$ cat src/rtl/butterfly_pkg.sv
// Shared helpers for the butterfly fabric: stage count and
// the position arithmetic that wires the switch stages.
package butterfly_pkg;

  typedef logic [1:0] pair_t;

  function automatic int unsigned stages(input int unsigned n);
    return $clog2(n);
  endfunction

  function automatic int unsigned partner(
    input int unsigned j,
    input int unsigned s,
    input int unsigned l
  );
    return j ^ (1 << (l - 1 - s));
  endfunction

  function automatic int unsigned route_bit(
    input int unsigned dst,
    input int unsigned s,
    input int unsigned l
  );
    return (dst >> (l - 1 - s)) & 1;
  endfunction

  // m-th pair of a stage: insert a 0 at bit b of m
  function automatic int unsigned low_pos(
    input int unsigned m,
    input int unsigned b
  );
    return ((m >> b) << (b + 1)) | (m & ((1 << b) - 1));
  endfunction

endpackage

$ cat src/rtl/butterfly_switch.sv
// 2x2 registered switch: routes on one destination bit,
// round-robin arbitration per output register.
module butterfly_switch
  import butterfly_pkg::*;
#(
  parameter int DW      = 35,
  parameter int SEL_BIT = 34
) (
  input  logic          clk,
  input  logic          rst_n,
  input  logic          up0_valid,
  output logic          up0_ready,
  input  logic [DW-1:0] up0_data,
  input  logic          up1_valid,
  output logic          up1_ready,
  input  logic [DW-1:0] up1_data,
  output logic          dn0_valid,
  input  logic          dn0_ready,
  output logic [DW-1:0] dn0_data,
  output logic          dn1_valid,
  input  logic          dn1_ready,
  output logic [DW-1:0] dn1_data
);

  pair_t           uv;
  pair_t           ur;
  pair_t           dr;
  pair_t           vq;
  pair_t           ptr;
  pair_t           load;
  pair_t           cont;
  logic [1:0][1:0] req;
  logic [1:0][1:0] gnt;
  logic [DW-1:0]   ud [2];
  logic [DW-1:0]   dq [2];

  assign uv    = {up1_valid, up0_valid};
  assign dr    = {dn1_ready, dn0_ready};
  assign ud[0] = up0_data;
  assign ud[1] = up1_data;

  assign up0_ready = ur[0];
  assign up1_ready = ur[1];
  assign dn0_valid = vq[0];
  assign dn1_valid = vq[1];
  assign dn0_data  = dq[0];
  assign dn1_data  = dq[1];

  // ptr set means input 1 is favoured on contention
  always_comb begin
    req  = '0;
    gnt  = '0;
    cont = '0;
    load = '0;
    ur   = '0;
    for (int p = 0; p < 2; p++) begin
      for (int i = 0; i < 2; i++) begin
        req[p][i] = uv[i] && (ud[i][SEL_BIT] == p[0]);
      end
      cont[p]   = &req[p];
      gnt[p][0] = req[p][0] && (!req[p][1] || !ptr[p]);
      gnt[p][1] = req[p][1] && (!req[p][0] || ptr[p]);
      load[p]   = !vq[p] || dr[p];
      ur        = ur | (gnt[p] & {2{load[p]}});
    end
  end

  always_ff @(posedge clk or negedge rst_n) begin
    if (!rst_n) begin
      vq    <= '0;
      ptr   <= '0;
      dq[0] <= '0;
      dq[1] <= '0;
    end else begin
      for (int p = 0; p < 2; p++) begin
        if (load[p]) begin
          vq[p] <= |gnt[p];
          unique case (1'b1)
            gnt[p][0]: dq[p] <= ud[0];
            gnt[p][1]: dq[p] <= ud[1];
            default: ;
          endcase
          if (cont[p]) ptr[p] <= !ptr[p];
        end
      end
    end
  end

endmodule

$ cat src/rtl/butterfly.sv
// N-port butterfly fabric: log2(N) stages of registered 2x2
// switches, destination index carried in the word's top bits.
module butterfly
  import butterfly_pkg::*;
#(
  parameter int DW = 35,
  parameter int N  = 8
) (
  input  logic          clk,
  input  logic          rst_n,
  input  logic          i_valid [N-1:0],
  output logic          i_ready [N-1:0],
  input  logic [DW-1:0] i_data  [N-1:0],
  output logic          o_valid [N-1:0],
  input  logic          o_ready [N-1:0],
  output logic [DW-1:0] o_data  [N-1:0]
);

  localparam int L = stages(N);

  for (genvar s = 0; s < L; s++) begin : stg
    logic          uv [N-1:0];
    logic          ur [N-1:0];
    logic [DW-1:0] ud [N-1:0];
    logic          v  [N-1:0];
    logic          r  [N-1:0];
    logic [DW-1:0] d  [N-1:0];

    for (genvar k = 0; k < N; k++) begin : port
      if (s == 0) begin : head
        assign uv[k]      = i_valid[k];
        assign ud[k]      = i_data[k];
        assign i_ready[k] = ur[k] & rst_n;
      end else begin : link
        assign uv[k] = stg[s-1].v[k];
        assign ud[k] = stg[s-1].d[k];
      end
      if (s == L - 1) begin : tail
        assign r[k]       = o_ready[k];
        assign o_valid[k] = v[k];
        assign o_data[k]  = d[k];
      end else begin : fwd
        assign r[k] = stg[s+1].ur[k];
      end
    end

    // stage s routes on destination bit L-1-s, i.e. word bit DW-1-s
    for (genvar m = 0; m < N / 2; m++) begin : sw
      localparam int A = int'(low_pos(m, L - 1 - s));
      localparam int B = int'(partner(A, s, L));

      butterfly_switch #(
        .DW      (DW),
        .SEL_BIT (DW - 1 - s)
      ) u_switch (
        .clk       (clk),
        .rst_n     (rst_n),
        .up0_valid (uv[A]),
        .up0_ready (ur[A]),
        .up0_data  (ud[A]),
        .up1_valid (uv[B]),
        .up1_ready (ur[B]),
        .up1_data  (ud[B]),
        .dn0_valid (v[A]),
        .dn0_ready (r[A]),
        .dn0_data  (d[A]),
        .dn1_valid (v[B]),
        .dn1_ready (r[B]),
        .dn1_data  (d[B])
      );
    end
  end

endmodule

$ cat config.mk
export PLATFORM = ihp-sg13g2
export DESIGN_NAME = butterfly
export DESIGN_NICKNAME = d
export VERILOG_FILES = /design/src/rtl/butterfly_pkg.sv /design/src/rtl/butterfly_switch.sv /design/src/rtl/butterfly.sv
export SDC_FILE = /design/constraint.sdc
export NUM_CORES = 2
export LEC_CHECK = 0
export ABC_AREA = 0
export BUFFER_PORTS_ARGS = -buffer_cell sg13g2_buf_2
export CORE_MARGIN = 22
export CORE_UTILIZATION = 30
export CTS_BUF_LIST = sg13g2_buf_4 sg13g2_buf_8
export CTS_CLUSTER_SIZE = 8
export DETAILED_ROUTE_END_ITERATION = 10
export GPL_TIMING_DRIVEN = 0
export SYNTH_ARGS = -nofsm -noshare
export SYNTH_HDL_FRONTEND = slang
export SYNTH_SLANG_ARGS = --single-unit
$ cat constraint.sdc
create_clock -name clk -period 3.6 [get_ports clk]
set_clock_uncertainty 0.05 [all_clocks]
set_input_delay 0.54 -clock clk [delete_from_list [all_inputs] [get_ports clk]]
set_output_delay 0.54 -clock clk [all_outputs]
set_load 0.01 [all_outputs]
* Word level (Yosys, flattened, before mapping)
Index checks and enable logic that the tools add are counted.
** Storage, ports and cells
- Register bits :: 888
- Output and inout bits :: 296
- Input port bits :: 298
- Logic and storage cells :: 524
** Cells by class
- Reduce and logical (&&, ||, !) cells :: 360
- Mux-type cells :: 24
- Bitwise gates (word level) :: 68
** Operators by type and width (count)
- $pmux 35 s2 :: 24
- $logic_and 1x1->1 :: 96
- $logic_not 1->1 :: 96
- $logic_or 1x1->1 :: 72
- $reduce_and 3->1 :: 24
- $and 2x2->2 :: 24
- $reduce_and 2->1 :: 24
- $reduce_bool 2->1 :: 24
- $reduce_or 2->1 :: 24
- $not 1->1 :: 24
- $or 2x2->2 :: 12
- $and 1x1->1 :: 8

* Logic depth before layout (Yosys ltp)
- Depth in word-level cells :: 14
- Gate-level depth with buffers :: 12
- Depth with buffers taken out :: 6

* Cells and area by module
From an unflattened synthesis, not the netlist that was laid out.
** Unflattened totals
- Cell total of the unflattened synthesis :: 4017
- Area total of the unflattened synthesis :: 79814.1 µm²
** Modules (own cells, without submodules)
- butterfly_switch at stg[0].sw[1].u_switch ... :: sequential area each 3625.2 µm², area an instance 6644.8 µm², times used 11, cells an instance 334
- butterfly_switch at stg[0].sw[0].u_switch :: sequential area each 3625.2 µm², area an instance 6648.5 µm², times used 1, cells an instance 335
- butterfly :: sequential area each 0.0 µm², area an instance 72.6 µm², times used 1, cells an instance 8

* Worst setup path before layout
Ideal clock, no wire load.
- Path kind :: input -> output
- Start point :: in o_ready[1] (netlist name)
- End point :: out i_ready[2] (netlist name)
- Slack :: 1.716 ns
- Buffers on the path :: 2
- Data arrival time :: 1.294 ns
- Stages :: 8
- Data required time :: 3.010 ns
- Cell sequence :: nand2b_1 nand4_1 nand3_1 buf_4 a221oi_1 buf_4 nand2b_1 a21oi_1
** RTL lines
- start: declaration :: RTL line butterfly.sv:15 : input logic o_ready [N-1:0],
- end: declaration :: RTL line butterfly.sv:12 : output logic i_ready [N-1:0],

==> results_dict.tcl <==
set metrics [dict create \
    grt_max_degree 17 \
    area_growth_pct 13.94 \
    cap_violations 0 \
    cp_num_buf_inv 8 \
    p_leak_nw 11480 \
    fill_cells 16570 \
    fin_util 0.3430 \
    drv_slew 0 \
    min_period_ns 3.187 \
    yosysSeqAreaShare 0.5457 \
    worst_slew_pin_slew_ns 0.4766 \
    dpl_worst_slack_ns 0.3986 \
    coreArea_sq_mm 0.2648 \
    drc 0 \
    syn_nets 4113 \
    synth_seq_cells 888 \
    status "complete, but fails checks" \
    critical_path_class "input pin to output pin" \
    peakVddDrop_v 0.01123 \
    layout_setup_ws_ns 0.4135 \
    clock-sinks 888 \
    ant_nets 0 \
    layout-drive-gt1-share 0.1861 \
    dieArea_sq_mm 0.3130 \
    cts_tree "done" \
    critPathCaptureType "output pin" \
    drt-pass1-iter-count 5 \
    pwr-share-comb 0.401 \
    fin_area_sq_mm 0.09083 \
    syn_area_sq_mm 0.07971 \
    p_clk_frac 0.113 \
    wl_metal2_microns 110000 \
    route.metal4.wl_microns 3167 \
    p_int_mw 31.60 \
    crit_fanout 8 \
    yosys_warnings 1 \
    cts_resized 0 \
    worst-endpoint-arrival_ns 2.60 \
    finalSetupViolCount 0 \
    p_per_area_mw_per_mm2 508.8 \
    crit_path_start_kind "input pin" \
    critPathSlowestCell "buf_1" \
    wl_per_cell_microns 51.07 \
    nets 5203 \
    die_y_microns 559.5 \
    sw_frac_of_total 0.3160 \
    clock_latency_ns 0.43 \
    rows 136 \
    wl_metal3_microns 135500 \
    routed_wl_microns 250600 \
    gp_congestion 0.6081 \
    clk_pin_slew_ns 0.03 \
    drv_fanout 1 \
    failed_checks "fanout limit" \
    grt_pass1_vias 35150 \
    crit_family "buffers and inverters" \
    dp_hpwl_microns 215200 \
    fin_crit_sh 0.8851 \
    die_w_microns 559.5 \
    max_stage_delay_ns 0.37 \
    drt_iter0_markers 1398 \
    avgSynthCellArea_sq_um 20.89 \
    sequentialPowerShare 0.486 \
    num_io_pins 594 \
    finalHoldViolations 0 \
    taps 0 \
    crit_top_cell "buf_1" \
    dpl-instance-area_sq_mm 0.08774 \
    slew_headroom 0.8099 \
    htreeDepth 4 \
    start_util 0.3011 \
    ctsHoldBuffers 0 \
    grt_use_total 0.1009 \
    switching_power_mw 14.60 \
    synthFlopType "dfrbpq_1" \
    grt_pass1_wl_microns 335500 \
    post-cts-setup-buffer-count 0 \
    numCtsBuffers 129 \
    worstHoldPathType "flop to flop" \
    antenna_found_initial 11 \
    ys_types 31 \
    crit_chain "buf_2 > buf_1 > buf_1 > buf_1 > buf_1 > buf_1 > inv_1 > a21oi_1 > buf_2" \
    port_buffers 593 \
    grt_overflow 0 \
    netlist_instances 3815 \
    vias_per_cell 6.518 \
    worstPathRequired_ns 3.01 \
    rsz0062_at_grt "false" \
    fmax_ghz 0.3138 \
    clock_path_buffers 3 \
    ctsRootBufferMaster "buf_8" \
    via_count 31980 \
    whs_ns 0.2255 \
]
==> registers in the layout (all words and copies together), names as in the netlist <==
register and count:
stg.sw.u_switch.ptr 24, stg.sw.u_switch.dn1_data 420, stg.sw.u_switch.vq 24, stg.sw.u_switch.dn0_data 420
==> cells in the final DEF (no fill, tap or decap), types with 150 or more instances in the layout <==
cell type / instances
buf_2: 683
o21ai_1: 186
dfrbpq_1: 888
buf_1: 527
and2_1: 321
nor2_1: 150
buf_8: 156
nand2_1: 202
mux2_1: 1020
a21oi_1: 480
==> per-layer routing <==
layer,up-vias,share of wire,track usage
Metal4,48,0.013,0.0004756
Metal5,-,0.0077,0.002671
Metal1,16130,-,-
Metal3,480,0.54,0.1981
Metal2,15320,0.44,0.2013
==> cell type report <==
class                      count  area, sq um  area share
antenna                        2        10.89   0.0001199
buffer                       326         3750     0.04129
clock buffer                 129         3043     0.03350
clock inverter                 2        25.40   0.0002797
inverter                      40        221.4    0.002437
multi-input combinational   2561        32240      0.3550
sequential                   888        43500      0.4789
timing repair buffer         959         8036     0.08847
==> worst reg2reg max path, delay by kind of cell (launching register included) <==
kind            cells  stage delay (ns)
buf+inv             8             1.24
simple gates        2             0.29
compound gates      3             0.27
flops               1             0.19
==> final timing paths <==
kind                                                                      from                                        endpoint  slack (ns)  cells after the start
worst max register to register         stg[1].sw[2].u_switch.vq[0]$_DFFE_PN0P_  stg[1].sw[3].u_switch.dn0_data[29]$_DFFE_PN0P_        1.43                     13
min in group asynchronous                                                rst_n   stg[2].sw[3].u_switch.dn1_data[9]$_DFFE_PN0P_        0.72                      3
worst min register to register  stg[2].sw[1].u_switch.dn0_data[32]$_DFFE_PN0P_  stg[2].sw[1].u_switch.dn0_data[32]$_DFFE_PN0P_        0.23                      1
worst max-delay path                                                     rst_n                                      i_ready[7]        0.41                      9
worst min-delay path            stg[2].sw[1].u_switch.dn0_data[32]$_DFFE_PN0P_  stg[2].sw[1].u_switch.dn0_data[32]$_DFFE_PN0P_        0.23                      1
max in group asynchronous                                                rst_n  stg[2].sw[0].u_switch.dn0_data[21]$_DFFE_PN0P_        1.60                      7
==> metrics by stage <==
step	TNS, ns	power (mW)	instances
2_1_floorplan	0	33.33	3815
3_3_place_gp	-7071.39	40.37	4408
3_5_place_dp	0	41.03	4772
4_1_cts	0	46.20	4903
5_1_grt	0	48.47	4906
6_report	0	46.21	4907
==> synth_stat cells (6+ instances only) <==
cell / n / share of area
mux2_1: 1020 / 0.23
dfrbpq_1: 888 / 0.55
a21oi_1: 480 / 0.055
and2_1: 321 / 0.037
nand2_1: 202 / 0.018
o21ai_1: 186 / 0.021
buf_1: 161 / 0.015
nor2_1: 150 / 0.014
buf_2: 90 / 0.010
nand2b_1: 39 / 0.0044
inv_1: 38 / 0.0026
buf_4: 34 / 0.0062
buf_8: 27 / 0.0080
nand3_1: 27 / 0.0031
nand3b_1: 21 / 0.0033
nor2b_1: 19 / 0.0022
xnor2_1: 17 / 0.0031
or2_1: 16 / 0.0018
buf_16: 14 / 0.0080
a221oi_1: 13 / 0.0024
nand4_1: 10 / 0.0014
xor2_1: 7 / 0.0013
nor2_2: 6 / 0.00082
==> power by group through the flow <==
stage	sequential, mW	combinational, mW	clock (mW)
global route	22.8	20.1	5.53
finish	22.5	18.5	5.23
CTS	22.4	18.6	5.19
floorplan	21.9	11.5	0
detailed placement	22.5	18.5	0
global placement	23.1	17.3	0
==> cell families after synthesis <==
kind of cell	after synthesis	synth area share
multiplexers	1020	0.2322
buffers and inverters	366	0.04982
AO/OA/AOI/OAI	687	0.07953
flip-flops	888	0.5457
AND/OR/NAND/NOR	830	0.08838
XOR/XNOR	24	0.004370
Note: power is estimated with default switching activity, not from simulation.
